**src/rtl/systolic_pkg.sv**
```systemverilog
// systolic_pkg: shared widths and FSM encoding for the systolic array feeders
// Provides DATA_W_DEF / ADR_W_DEF defaults and the state_t encoding used by vec_feeder.
package systolic_pkg;
    localparam int DATA_W_DEF = 16;
    localparam int ADR_W_DEF  = 8;
    typedef enum logic [1:0] {
        IDLE   = 2'd0,
        FEED   = 2'd1,
        FINISH = 2'd2
    } state_t;
endpackage

```
**src/rtl/feed_skid.sv**
```systemverilog
// feed_skid: two-entry skid buffer between source RAM read data and the FIFO write port
// Ports: clk, rst_n (async active-low), clr (sync flush), push/wdata (capture),
//        pop (drop head), rdata (head word), count (occupancy 0..2).
module feed_skid import systolic_pkg::*; #(
    parameter int DATA_W = DATA_W_DEF
) (
    input  logic              clk,
    input  logic              rst_n,
    input  logic              clr,
    input  logic              push,
    input  logic              pop,
    input  logic [DATA_W-1:0] wdata,
    output logic [DATA_W-1:0] rdata,
    output logic [1:0]        count
);
    logic [DATA_W-1:0] e0, e1;
    logic [1:0]        pos;
    // slot the pushed word lands in, after the head has shifted out on a pop
    assign pos   = count - {1'b0, pop};
    assign rdata = e0;
    always_ff @(posedge clk or negedge rst_n) begin
        if (!rst_n) begin
            count <= 2'd0;
            e0    <= '0;
            e1    <= '0;
        end else if (clr) begin
            count <= 2'd0;
        end else begin
            count <= count + {1'b0, push} - {1'b0, pop};
            if (pop) e0 <= e1;
            if (push && pos == 2'd0) e0 <= wdata;
            if (push && pos == 2'd1) e1 <= wdata;
        end
    end
endmodule

```
**src/rtl/vec_feeder.sv**
```systemverilog
// vec_feeder: streams len words from a source RAM starting at base into a downstream FIFO
// Ports: clk, rst_n (async active-low); start/base/len launch a transfer;
//        ram_ren/ram_radr/ram_rdata read the source RAM (1-cycle read latency);
//        we/din write the FIFO, ff = FIFO full, is = array stall; busy, done status.
// Option: define VEC_FEEDER_SKEW_EN to add the 4-bit skew input, which emits that many
//         zero words ahead of the data words.
module vec_feeder import systolic_pkg::*; #(
    parameter int DATA_W = DATA_W_DEF,
    parameter int ADR_W  = ADR_W_DEF
) (
    input  logic              clk,
    input  logic              rst_n,
    input  logic              start,
    input  logic [ADR_W-1:0]  base,
    input  logic [ADR_W-1:0]  len,
    output logic              ram_ren,
    output logic [ADR_W-1:0]  ram_radr,
    input  logic [DATA_W-1:0] ram_rdata,
    output logic              we,
    output logic [DATA_W-1:0] din,
    input  logic              ff,
    input  logic              is,
    output logic              busy,
    output logic              done
`ifdef VEC_FEEDER_SKEW_EN
    ,
    input  logic [3:0]        skew
`endif
);
    state_t            state, state_nx;
    logic [ADR_W-1:0]  base_r, len_r, issued, written;
    logic              inflight, pop, skew_we, sk_busy, last, len_zero;
    logic [1:0]        count;
    logic [DATA_W-1:0] head;
`ifdef VEC_FEEDER_SKEW_EN
    logic [3:0]        skew_left;
    assign sk_busy  = skew_left != 4'd0;
    assign last     = we && (sk_busy ? (skew_left == 4'd1 && len_r == '0) : written + 1'b1 == len_r);
    assign len_zero = len == '0 && skew == 4'd0;
`else
    assign sk_busy  = 1'b0;
    assign last     = pop && written + 1'b1 == len_r;
    assign len_zero = len == '0;
`endif
    assign skew_we  = state == FEED && sk_busy && !is && !ff;
    assign pop      = state == FEED && !sk_busy && count != 2'd0 && !is && !ff;
    assign we       = pop || skew_we;
    assign din      = pop ? head : '0;
    // the head leaving this cycle frees its slot, so a full-rate stream never bubbles
    assign ram_ren  = state == FEED && !is && issued < len_r &&
                      (count - {1'b0, pop} + {1'b0, inflight}) < 2'd2;
    assign ram_radr = base_r + issued;
    assign busy     = state != IDLE;
    assign done     = state == FINISH;
    // start wins over the final write, so a restart swallows the done pulse
    always_comb begin
        state_nx = state;
        if (start) state_nx = len_zero ? FINISH : FEED;
        else if (state == FEED && last) state_nx = FINISH;
        else if (state == FINISH) state_nx = IDLE;
    end
    always_ff @(posedge clk or negedge rst_n) begin
        if (!rst_n) begin
            state    <= IDLE;
            base_r   <= '0;
            len_r    <= '0;
            issued   <= '0;
            written  <= '0;
            inflight <= 1'b0;
`ifdef VEC_FEEDER_SKEW_EN
            skew_left <= 4'd0;
`endif
        end else begin
            state    <= state_nx;
            // a read issued in the restart cycle belongs to the abandoned transfer
            inflight <= ram_ren && !start;
            if (start) begin
                base_r  <= base;
                len_r   <= len;
                issued  <= '0;
                written <= '0;
`ifdef VEC_FEEDER_SKEW_EN
                skew_left <= skew;
`endif
            end else begin
                if (ram_ren) issued <= issued + 1'b1;
                if (pop) written <= written + 1'b1;
`ifdef VEC_FEEDER_SKEW_EN
                if (skew_we) skew_left <= skew_left - 1'b1;
`endif
            end
        end
    end
    feed_skid #(.DATA_W(DATA_W)) u_skid (
        .clk   (clk),
        .rst_n (rst_n),
        .clr   (start),
        .push  (inflight),
        .pop   (pop),
        .wdata (ram_rdata),
        .rdata (head),
        .count (count)
    );
endmodule

```
**config.mk**
```make
export PLATFORM = asap7
export DESIGN_NAME = vec_feeder
export DESIGN_NICKNAME = d
export VERILOG_FILES = /design/src/rtl/systolic_pkg.sv /design/src/rtl/feed_skid.sv /design/src/rtl/vec_feeder.sv
export SDC_FILE = /design/constraint.sdc
export NUM_CORES = 1
export LEC_CHECK = 0
export ABC_CLOCK_PERIOD_IN_PS = 590
export BUFFER_PORTS_ARGS = -buffer_cell BUFx2_ASAP7_75t_R
export CAP_MARGIN = 25
export CORE_MARGIN = 0.75
export CORE_UTILIZATION = 45
export CORNER = TC
export DETAILED_ROUTE_END_ITERATION = 8
export PLACE_DENSITY = 0.67
export SKIP_CTS_REPAIR_TIMING = 1
export SLEW_MARGIN = 20
export SYNTH_ARGS = -nofsm -noshare
export SYNTH_HDL_FRONTEND = slang
export SYNTH_SLANG_ARGS = --single-unit
```
**constraint.sdc**
```tcl
# times in ps, capacitances in fF
create_clock -name clk -period 590 [get_ports clk]
set_input_delay 88.5 -clock clk [delete_from_list [all_inputs] [get_ports clk]]
set_output_delay 88.5 -clock clk [all_outputs]
set_load 0.5 [all_outputs]
```
## Word-level counts from Yosys, hierarchy flattened

Index checks and enable logic that the tools add are counted.

- Order comparisons: 2
- Bitwise operators: 1
- Multiplexer cells: 12
- Add/sub/neg operators: 7
- Reductions and logical operators: 24
- Equality and inequality tests: 4

Operators by type and width:

| kind | count |
|---|---|
| 16-bit two-way mux | 3 |
| 8-bit two-way mux | 4 |
| 8-bit by 1-bit adder with 8-bit output, second input constant | 2 |
| 1-bit logical AND | 11 |
| 2-bit two-way mux | 5 |
| 2-bit nonzero test | 5 |
| 8-bit adder | 1 |
| 8-bit == test | 1 |
| 8-bit zero test | 1 |
| 8-bit less-than comparator | 1 |
| 2-bit by 1-bit adder with 2-bit output | 2 |
| 2-bit by 1-bit == test with 1-bit output, second input constant | 2 |
| 2-bit AND reduction | 2 |
| 2-bit by 1-bit subtractor with 2-bit output | 2 |
| 1-bit zero test | 3 |
| 3-bit nonzero test | 1 |
| 2-bit == test, second input constant | 1 |
| 2-bit zero test | 1 |
| 2-bit less-than comparator, second input constant | 1 |
| 1-bit inverter | 1 |

- Bits of input ports: 37
- Register bits after elaboration: 69
- Output and inout bits: 28

## Logic depth before layout (Yosys ltp)

Gate-level depths: netlist (run 1).

- Depth in word-level cells: 10
- Mapped depth: 10

## Modules after synthesis

A second synthesis (run 1) with hierarchy kept.

- Cells, all modules: 431
- Area, all modules: 63.175 um^2

By module, submodules not included:

| module | cells an instance | seq. area each (um^2) | area each (um^2) | instances |
|---|---|---|---|---|
| vec_feeder | 263 | 13.268 | 35.954 | 1 |
| feed_skid | 168 | 12.889 | 27.221 | 1 |

## Worst setup path before layout (run 1)

Ideal clock, no wire load.

- Path type: reg2out
- Start: register issued[1]
- End: output ram_radr[7]
- Cell stages (with the launch flop): 8
- Data arrival time: 284.9 ps
- Data required time: 501.5 ps
- Slack: 216.6 ps
- Path through: DFFASRHQNx1 OA22x2 AO32x1 MAJx2 MAJx2 MAJx2 MAJx2 XNOR2x2

- Longest elaborated chain between the ends: 1

RTL lines:

| what | line | text |
|---|---|---|
| from (decl) | vec_feeder.sv:31 | `logic [ADR_W-1:0] base_r, len_r, issued, written;` |
| from (signal assigned) | vec_feeder.sv:86 | `if (ram_ren) issued <= issued + 1'b1;` |
| 8-bit adder | vec_feeder.sv:52 | `assign ram_radr = base_r + issued;` |
| to (decl) | vec_feeder.sv:17 | `output logic [ADR_W-1:0] ram_radr,` |

No other way between the ends.

## Worst setup path after layout (run 1)

Ends and elaborated chain as after synthesis.

==> summary.md, run 1 <==
| Metric | Value |
|---|---|
| Leading area contributor after synthesis | DFFASRHQNx1_ASAP7_75t_R |
| Clock network fraction of total power | 0.276 |
| Cell type group with the largest total delay on the critical path | adder cells |
| 1st-iter DRT viols | 113 |
| Clk Latency, worst-skew pair | 62 ps |
| Largest cells by area after synthesis | DFFASRHQNx1_ASAP7_75t_R (46%), NOR2x1_ASAP7_75t_R (6.9%), AO21x1_ASAP7_75t_R (6.7%), XNOR2x2_ASAP7_75t_R (5.9%), NAND2x1_ASAP7_75t_R (4.0%) |
| Sw power | 0.101 mW |
| Worst slew pin tran | 226 ps |
| Maximum buffer depth of the clock tree | 2 |
| Top-area cell type share of the netlist area | 0.456 |
| Buffer and inverter count on the worst path | 1 |
| Post-route worst setup slack | 119 ps |
| Pins over their slew limit | 0 |
| Final HPWL DP | 735 µm |
| Mapped Avg Cell Area | 0.149 µm² |
| Slew HR | 0.294 |
| Largest net degree at the start of global routing | 50 |
| Delay of the slowest critical-path stage | 80 ps |
| Worst slack on hold paths | 43.2 ps |
| Arrival time at the worst endpoint | 383 ps |
| Flip-flop and latch count after synthesis | 69 |
| Combined area of all synthesized cells | 57.4 µm² |
| Number of primary I/O pins | 65 |
| CTS clock-pin slew for the worst setup and hold paths | 22 ps |
| Most numerous cell in the Yosys netlist | DFFASRHQNx1_ASAP7_75t_R |
| Internal cell power | 0.222 mW |
| Seq pwr share | 0.518 |
| Wire length of the first global-routing pass | 1670 µm |
| Data required time of the worst path | 501 ps |
| Crit end category | output port |
| Area post-placement | 66.0 µm² |
| Total global-route track usage | 0.0791 |
| Hold Fails Final Rpt | 0 |
| Power Dens Cells | 4790 nW/µm² |
| M2 layer wirelength in the final routing | 404 µm |
| Global-route congestion overflow total | 0 |
| Warnings from Yosys | 1 |
| Row cnt | 41 |
| Drt pass-1 iters | 3 |
| Commonest cells in the synthesized netlist | DFFASRHQNx1_ASAP7_75t_R (69), NOR2x1_ASAP7_75t_R (45), AO21x1_ASAP7_75t_R (44) |
| Number of inserted filler cells in the final layout | 664 |
| Final clock skew | 3.61 ps |
| Cell type of the slowest stage on the worst timing path | DFFASRHQNx1_ASAP7_75t_R |
| H-Tree Level Count | 3 |
| VDD IR max | 0.00335 V |
| Maximum net fanout on the critical path | 5 |
| Total wirelength of the detailed-routed design | 1030 µm |
| Overall power of the completed layout | 0.323 mW |
| Final cell utilization of the core | 0.543 |
| M4 routed wirelength | 87 µm |
| Clock tree from TritonCTS | built |
| Clock tree sinks | 69 |
| Share of synthesized area occupied by flip-flops and latches | 0.456 |
| Highest attainable clock frequency | 2120 MHz |
| Routability congestion estimate from global placement | 0.535 |
| Number of violations of the max-capacitance limit | 0 |
| Cts bufs inserted | 9 |
| Count of placed standard cells including taps | 582 |
| Status | finished, final reports clean |
| Critical path class | reg2out |
| RSZ-0062 raised after global routing | no |
| Sw Ratio | 0.311 |
| Effective utilization at floorplan | 0.461 |
| Die area | 164 µm² |
| Placement-stage worst setup slack | 190 ps |
| Count of endpoints failing setup in the final report | 0 |
| Relative area change from synthesis to final layout | 17.7% |
| Cells along the critical path | OA22x2 -> AO32x1 -> MAJx2 -> MAJx2 -> MAJx2 -> MAJx2 -> XNOR2x2 -> BUFx2 |
| Average wire per standard cell | 1.71 µm |
| Cells after Synth | 386 |
| Number of inserted diodes | 0 |
| Fin area | 67.5 µm² |
| IO Port Bufs | 64 |
| Drt via density | 6.54 |
| Leakage Power | 48.3 nW |
| Die Y | 12.8 µm |
| Post-route insts no fill | 598 |
| Period minus WS final | 471 ps |
| Vias in the first global route | 3674 |
| Power share of the combinational group | 0.206 |
| Worst Setup Start Kind | register |
| Library cell appearing most often on the critical path | MAJx2_ASAP7_75t_R |
| Number of nets in the finished design | 550 |
| Horizontal die dimension | 12.8 µm |
| Distinct cell type count of the synthesized netlist | 36 |
| Worst hold-check path type | in2reg |
| Cell chosen for the clock root | BUFx4_ASAP7_75t_R |
| Count of unresolved DRC violations after routing | 0 |
| Via count | 3910 |
| Final worst-path cycle share | 0.799 |
| Synth Flop Type | DFFASRHQNx1_ASAP7_75t_R |
| Post-DRT Antenna Nets | 0 |
| Async S/R FF share, synth | 1.00 |
| Routed length on M3 | 490 µm |
| Placeable Area | 124 µm² |
| Fin Setup TNS | 0 ps |
| Proportion of layout cells with a drive suffix above 1 | 0.329 |
[cell usage in the layout, fill, tap and decap left out, types with 3 or more instances in the layout]
cell	instances
AND3x1_ASAP7_75t_R	15
INVx1_ASAP7_75t_R	28
AND2x2_ASAP7_75t_R	14
XOR2x2_ASAP7_75t_R	7
BUFx2_ASAP7_75t_R	67
MAJx2_ASAP7_75t_R	7
OR3x1_ASAP7_75t_R	9
DFFASRHQNx1_ASAP7_75t_R	69
XNOR2x2_ASAP7_75t_R	21
OA211x2_ASAP7_75t_R	18
OA21x2_ASAP7_75t_R	6
AOI21x1_ASAP7_75t_R	18
BUFx4_ASAP7_75t_R	9
NOR2x1_ASAP7_75t_R	45
OAI21x1_ASAP7_75t_R	4
BUFx3_ASAP7_75t_R	5
OR2x2_ASAP7_75t_R	7
TIEHIx1_ASAP7_75t_R	69
NAND2x1_ASAP7_75t_R	26
AO22x1_ASAP7_75t_R	3
AO21x1_ASAP7_75t_R	44
[cells by family after synthesis]
group / share of synthesized area
AOI/OAI and AO/OA: 0.183
xor gates and xnor gates: 0.0844
adders and majority gates: 0.0231
buffers and inverters: 0.0536
DFF: 0.456
other: 0.000763
and+or+nand+nor: 0.200
[registers in the layout (all words and copies together), names as in the netlist, 2 cells and up]
register	cells
base_r	8
issued	8
len_r	8
state	2
u_skid.count	2
u_skid.e1	16
u_skid.rdata	16
written	8
[routing by layer]
layer  track usage  vias up  part of all wire
M1               -     1466                 -
M2           0.187     2188              0.39
M3           0.152      197              0.48
M4          0.0217       59             0.085
M5          0.0301        0             0.041
M6               0        0                 0
M7               0        -                 0
[layout make-up]
type	instances	area [µm²]	area share
Inverter	28	1.22	0.0181
Multi-Input combinational cell	265	28.1	0.416
Timing Repair Buffer	69	5.10	0.0756
Clock inverter	3	0.248	0.00367
Clock buffer	13	1.31	0.0194
Sequential cell	69	26.2	0.387
Tie cell	69	3.02	0.0447
Tap cell	82	2.39	0.0354
[path summary, 6_finish.rpt]
| kind | from | end | slack (ps) | cells after the start |
|---|---|---|---|---|
| worst min-delay path | base[6] | base_r[6] | 43 | 2 |
| worst max register to register | state[0] | u_skid.rdata[12] | 209 | 7 |
| min in group asynchronous | rst_n | base_r[7] | 63 | 1 |
| max in group asynchronous | rst_n | len_r[5] | 412 | 2 |
| worst min register to register | u_skid.rdata[11] | u_skid.rdata[11] | 59 | 1 |
| worst max-delay path | issued[1] | ram_radr[7] | 119 | 8 |
[power by group through the flow]
| stage | combinational [mW] | sequential, mW | clock (mW) |
|---|---|---|---|
| finish | 0.0666 | 0.168 | 0.0890 |
| CTS | 0.0668 | 0.168 | 0.0909 |
| floorplan | 0.0528 | 0.168 | 0 |
| detailed placement | 0.0665 | 0.171 | 0 |
| global placement | 0.0660 | 0.171 | 0 |
| global route | 0.0706 | 0.169 | 0.0952 |
[worst register-to-register path, stage delays in order (launching register included)]
cell	delay, ps
DFFASRHQNx1_ASAP7_75t_R	86
OR2x2_ASAP7_75t_R	38
OR3x1_ASAP7_75t_R	37
XNOR2x1_ASAP7_75t_R	29
AND3x2_ASAP7_75t_R	32
INVx1_ASAP7_75t_R	16
AO21x1_ASAP7_75t_R	89
AO21x1_ASAP7_75t_R	40
No activity file was read; power rests on OpenSTA's default activity.
==> run 2: changes to the inputs <==
ABC_AREA = 1   (was not set)
ABC_CLOCK_PERIOD_IN_PS = 460   (was 590)
PLACE_DENSITY = 0.66   (was 0.67)
clock period = 460 ps   (was 590 ps; I/O delays follow)
==> run 2 against run 1 <==
- worst hold slack worse by 36 ps
- sequential power up 19%
- clock skew up 0.65 ps
- wire length up 7.9%
- critical path depth up 1
- non-clock buffer count up 6
- combinational power up 80%
- highest routed layer unchanged
==> summary.md, run 2 <==
| Metric | Value |
|---|---|
| Cell type of the slowest stage on the worst timing path | DFFASRHQNx1_ASAP7_75t_R |
| Data required time of the worst path | 391 ps |
| Most numerous cell in the Yosys netlist | NOR2x1_ASAP7_75t_R |
| Total global-route track usage | 0.0804 |
| Total wirelength of the detailed-routed design | 1110 µm |
| Number of nets in the finished design | 647 |
| Maximum buffer depth of the clock tree | 2 |
| Leading area contributor after synthesis | DFFASRHQNx1_ASAP7_75t_R |
| Slew HR | 0.552 |
| Number of violations of the max-capacitance limit | 0 |
| Number of inserted diodes | 0 |
| Crit end category | output port |
| Leakage Power | 50.7 nW |
| CTS clock-pin slew for the worst setup and hold paths | 23 ps |
| Critical path class | reg2out |
| Vias in the first global route | 4001 |
| Final clock skew | 4.27 ps |
| Final worst-path cycle share | 0.942 |
| Combined area of all synthesized cells | 62.4 µm² |
| Row cnt | 43 |
| Clock tree from TritonCTS | built |
| Die area | 176 µm² |
| Top-area cell type share of the netlist area | 0.419 |
| Largest cells by area after synthesis | DFFASRHQNx1_ASAP7_75t_R (42%), NOR2x1_ASAP7_75t_R (14%), AO21x1_ASAP7_75t_R (10%), NAND2x1_ASAP7_75t_R (5.9%), XOR2x2_ASAP7_75t_R (5.4%) |
| Count of endpoints failing setup in the final report | 0 |
| Drt pass-1 iters | 2 |
| Worst slew pin tran | 144 ps |
| Synth Flop Type | DFFASRHQNx1_ASAP7_75t_R |
| Average wire per standard cell | 1.58 µm |
| Power Dens Cells | 5940 nW/µm² |
| Most common cell after layout, fill and taps aside | NOR2x1_ASAP7_75t_R |
| Highest attainable clock frequency | 2310 MHz |
| Worst hold-check path type | in2async |
| H-Tree Level Count | 3 |
| Async S/R FF share, synth | 1.00 |
| Delay of the slowest critical-path stage | 79 ps |
| Commonest cells in the synthesized netlist | NOR2x1_ASAP7_75t_R (103), AO21x1_ASAP7_75t_R (71), INVx1_ASAP7_75t_R (71) |
| Relative area change from synthesis to final layout | 18.6% |
| Drt via density | 5.96 |
| Cells after Synth | 475 |
| Maximum net fanout on the critical path | 4 |
| Share of synthesized area occupied by flip-flops and latches | 0.419 |
| Library cell appearing most often on the critical path | XOR2x2_ASAP7_75t_R |
| Period minus WS final | 433 ps |
| Effective utilization at floorplan | 0.459 |
| Final HPWL DP | 797 µm |
| Hold Fails Final Rpt | 0 |
| Arrival time at the worst endpoint | 364 ps |
| Cells along the critical path | INVx2 -> AND3x2 -> NAND2x2 -> XOR2x2 -> AND2x4 -> XOR2x2 -> NAND2x1 -> INVx1 -> BUFx2 |
| Distinct cell type count of the synthesized netlist | 35 |
| Final cell utilization of the core | 0.544 |
| VDD IR max | 0.00207 V |
| Pins over their slew limit | 0 |
| Flip-flop and latch count after synthesis | 69 |
| Worst Setup Start Kind | register |
| Clock tree sinks | 69 |
| M4 routed wirelength | 72 µm |
| Number of primary I/O pins | 65 |
| Cell chosen for the clock root | BUFx4_ASAP7_75t_R |
| Fin Setup TNS | 0 ps |
| Warnings from Yosys | 1 |
| Cts bufs inserted | 9 |
| 1st-iter DRT viols | 65 |
| Die Y | 13.3 µm |
| Routability congestion estimate from global placement | 0.564 |
| Global-route congestion overflow total | 0 |
| Horizontal die dimension | 13.3 µm |
| Top library cells by usage in the layout, fill and taps aside | NOR2x1_ASAP7_75t_R (103), INVx1_ASAP7_75t_R (71), AO21x1_ASAP7_75t_R (71) |
| M2 layer wirelength in the final routing | 436 µm |
| Wire length of the first global-routing pass | 1820 µm |
| Placeable Area | 136 µm² |
| Clk Latency, worst-skew pair | 64 ps |
| Proportion of layout cells with a drive suffix above 1 | 0.223 |
| Post-DRT Antenna Nets | 0 |
| RSZ-0062 raised after global routing | no |
| Largest net degree at the start of global routing | 70 |
| Routed length on M3 | 560 µm |
| Via count | 4168 |
| Status | finished, final reports clean |
| Count of unresolved DRC violations after routing | 0 |
| IO Port Bufs | 64 |
| Mapped Avg Cell Area | 0.131 µm² |
==> run 2: cell count changes after synthesis, moves of 8 or more <==
| cell | previous run | this run |
|---|---|---|
| AND2x2_ASAP7_75t_R | 14 | 6 |
| AND3x1_ASAP7_75t_R | 15 | 6 |
| AO21x1_ASAP7_75t_R | 44 | 71 |
| AOI21x1_ASAP7_75t_R | 18 | 7 |
| INVx1_ASAP7_75t_R | 28 | 71 |
| NAND2x1_ASAP7_75t_R | 26 | 42 |
| NOR2x1_ASAP7_75t_R | 45 | 103 |
| OA211x2_ASAP7_75t_R | 18 | 0 |
| OR3x1_ASAP7_75t_R | 9 | 0 |
| XNOR2x2_ASAP7_75t_R | 21 | 2 |
| XOR2x2_ASAP7_75t_R | 7 | 21 |
==> run 2: area by class of cell <==
type,instances,area (µm²)
clock buffers,11,1.20
clock inverters,5,0.408
fillers,755,62.1
inverters,74,3.30
multi-input cells,310,31.3
flip-flops and latches,69,26.2
well taps,86,2.51
tie cells,69,3.02
repair buffers,75,6.09
==> run 2: final timing paths <==
check	end	slack, ps	cells past startpoint	startpoint
setup reg to reg	state[1]	101	12	written[0]
setup / recovery	ram_ren	27	9	state[0]
hold / removal	len_r[1]	7	2	rst_n
min in group clk	base_r[0]	23	2	base[0]
hold reg to reg	state[0]	67	1	state[0]
max in group asynchronous	u_skid.rdata[12]	368	4	rst_n
==> run 2: power breakdown <==
group	total (mW)	switching, mW	internal [mW]
clock	0.119	0.0681	0.0513
combinational	0.120	0.0555	0.0646
sequential	0.200	0.0298	0.170
total	0.440	0.153	0.286
==> run 2: cells by family after synthesis <==
| kind of cell | Yosys count | share of synthesized area |
|---|---|---|
| fa+ha+maj | 2 | 0.00654 |
| flops | 69 | 0.419 |
| compound gates | 112 | 0.179 |
| xor+xnor | 24 | 0.0619 |
| simple gates | 172 | 0.254 |
| buf+inv | 95 | 0.0783 |
| other cells | 1 | 0.000701 |
==> run 2: metrics by stage <==
stage          instances  power [mW]  worst slack [ps]  hold slack, ps  instance area, µm²
2_1_floorplan        543       0.298               121            47.8                65.4
3_3_place_gp         677       0.320              77.3            67.3                71.4
3_5_place_dp         677       0.322              72.7            68.5                71.4
4_1_cts              693       0.441             -1.01            19.7                73.0
5_1_grt              699       0.458              9.88           0.856                74.0
6_report             699       0.440              26.8            7.49                74.0
==> run 2: routing by layer <==
layer,vias up,track usage,share of wire
M7,-,0,0
M6,0,0,0
M5,0,0.0316,0.033
M4,50,0.0254,0.065
M3,154,0.162,0.51
M2,2287,0.175,0.39
M1,1677,-,-
==> run 2: critical path: cells and delay by family, from the launching register on <==
| family | cells | cell delay, ps |
|---|---|---|
| DFF | 1 | 79 |
| and+or+nand+nor | 4 | 98 |
| xor gates and xnor gates | 2 | 76 |
| buffers and inverters | 3 | 46 |
==> run 3: changes to the inputs <==
ABC_AREA = not set   (was 1)
PLACE_DENSITY = 0.67   (was 0.66)
REMOVE_ABC_BUFFERS = 1   (was not set)
==> run 3 against run 2 <==
- register-to-register slack lost 16 ps
- fmax shrank 3.2%
- critical endpoint is now ram_radr[7]
- first-iteration DRC count grew 74%
- largest power group unchanged
- wire length shrank 2.2%
- power grew 1.0%
- die area shrank 7.2%
- combinational power shrank 29%
- setup slack lost 15 ps
==> summary.md, run 3 (synthesis results as in run 1) <==
| Metric | Value |
|---|---|
| Status | finished, final reports clean |
| Final clock skew | 3.65 ps |
| Largest net degree at the start of global routing | 44 |
| Worst slew pin tran | 200 ps |
| Die area | 164 µm² |
| Relative area change from synthesis to final layout | 19.2% |
| M4 Track Usage GR | 0.0332 |
| Critical path class | reg2out |
| Via count | 3942 |
| Total wirelength of the detailed-routed design | 1080 µm |
| GRT M3 Usage | 0.169 |
| Number of inserted filler cells in the final layout | 654 |
| Post-route worst setup slack | 12.3 ps |
| Count of unresolved DRC violations after routing | 0 |
| Hold Fails Final Rpt | 0 |
| Cts bufs inserted | 9 |
| Area post-placement | 66.3 µm² |
| Register area | 26.2 µm² |
| Count of endpoints failing setup in the final report | 0 |
| Effective utilization at floorplan | 0.461 |
| Post-DRT Antenna Nets | 0 |
| H-Tree Level Count | 3 |
| Clock tree from TritonCTS | built |
| Routability congestion estimate from global placement | 0.504 |
| Number of nets in the finished design | 553 |
| Wire length of the first global-routing pass | 1790 µm |
| Fin area | 68.4 µm² |
| IO Port Bufs | 64 |
| Die Y | 12.8 µm |
| Average wire per standard cell | 1.80 µm |
| Power Dens Cells | 6490 nW/µm² |
| Data required time of the worst path | 391 ps |
| Number of primary I/O pins | 65 |
| Clock tree sinks | 69 |
| Worst hold-check path type | in2reg |
| Period minus WS final | 448 ps |
| Cell chosen for the clock root | BUFx4_ASAP7_75t_R |
| Fin Setup TNS | 0 ps |
| Worst Setup Start Kind | register |
| RSZ-0062 raised after global routing | no |
| Arrival time at the worst endpoint | 379 ps |
| Clk Latency, worst-skew pair | 64 ps |
| Total global-route track usage | 0.0859 |
| Vias in the first global route | 3766 |
| Final HPWL DP | 781 µm |
| Slew HR | 0.376 |
| Top library cells by usage in the layout, fill and taps aside | DFFASRHQNx1_ASAP7_75t_R (69), TIEHIx1_ASAP7_75t_R (69), BUFx2_ASAP7_75t_R (65) |
| Drt pass-1 iters | 3 |
| Placeable Area | 124 µm² |
| M2 Usage GRT | 0.191 |
| Multi-input gate area | 28.1 µm² |
| Highest attainable clock frequency | 2230 MHz |
| Row cnt | 41 |
| Maximum buffer depth of the clock tree | 2 |
| Worst slack on hold paths | 22.5 ps |
| CTS clock-pin slew for the worst setup and hold paths | 22 ps |
| Leakage Power | 49.9 nW |
| Drt via density | 6.56 |
| 1st-iter DRT viols | 113 |
| Pins over their slew limit | 0 |
| VDD IR max | 0.00291 V |
| Overall power of the completed layout | 0.444 mW |
| Placement-stage worst setup slack | 79.6 ps |
| Horizontal die dimension | 12.8 µm |
| Final worst-path cycle share | 0.973 |
| Number of violations of the max-capacitance limit | 0 |
| Crit end category | output port |
| Maximum net fanout on the critical path | 4 |
| Number of inserted diodes | 0 |
| Global-route layer with the greatest usage | M2 |
| Global-route congestion overflow total | 0 |
| Proportion of layout cells with a drive suffix above 1 | 0.333 |
-- run 3: cell count changes in the layout (fill, tap and decap cells not counted), sizes merged, moves of 9 or more --
cell	previous run	this run
XNOR2	3	23
AO21	71	44
XOR2	21	7
OA211	0	18
INV	79	29
AOI21	7	18
OR3	0	9
NOR2	104	45
AND3	7	16
NAND2	45	26
-- run 3: routing by layer --
layer	vias to the layer above	part of all wire	wire length, µm
M3	218	0.50	537
M7	-	0	0
M5	0	0.030	33
M1	1472	-	-
M2	2207	0.38	407
M6	0	0	0
M4	45	0.095	103
-- run 3: layout make-up --
| cell class | instances | area share |
|---|---|---|
| Tie cell | 69 | 0.0441 |
| Multi-Input combinational cell | 265 | 0.411 |
| Tap cell | 82 | 0.0350 |
| Clock inverter | 1 | 0.00128 |
| Inverter | 28 | 0.0179 |
| Clock buffer | 15 | 0.0286 |
| Timing Repair Buffer | 72 | 0.0802 |
| Sequential cell | 69 | 0.382 |
-- run 3: final timing paths --
check                                        end  cells past startpoint  slack [ps]             start
worst max-delay path                 ram_radr[7]                      8          12         base_r[1]
worst min-delay path                   base_r[6]                      2          23           base[6]
worst max register to register   u_skid.rdata[2]                      8          85          state[0]
worst min register to register  u_skid.rdata[13]                      1          59  u_skid.rdata[13]
max in group asynchronous          u_skid.e1[14]                      2         309             rst_n
min in group asynchronous             written[7]                      1          39             rst_n
-- run 3: report_power, final --
part	switching [mW]	internal, mW	leakage (nW)	total [mW]
Combinational	0.0392	0.0465	35.1	0.0858
Sequential	0.0275	0.188	12.1	0.215
Clock	0.0631	0.0797	2.64	0.143
-- run 3: through the flow --
step,util,instances
floorplan,-,431
global placement,0.533,584
detailed placement,0.533,584
CTS,0.549,600
global route,0.550,601
finish,0.550,601
-- run 3: critical path, cell delays in order (launching register included) --
cell and delay, ps:
DFFASRHQNx1_ASAP7_75t_R 79, OR3x1_ASAP7_75t_R 36, AO32x1_ASAP7_75t_R 35, MAJx2_ASAP7_75t_R 31
MAJx2_ASAP7_75t_R 31, MAJx2_ASAP7_75t_R 30, MAJx2_ASAP7_75t_R 28, XNOR2x2_ASAP7_75t_R 28
BUFx2_ASAP7_75t_R 17
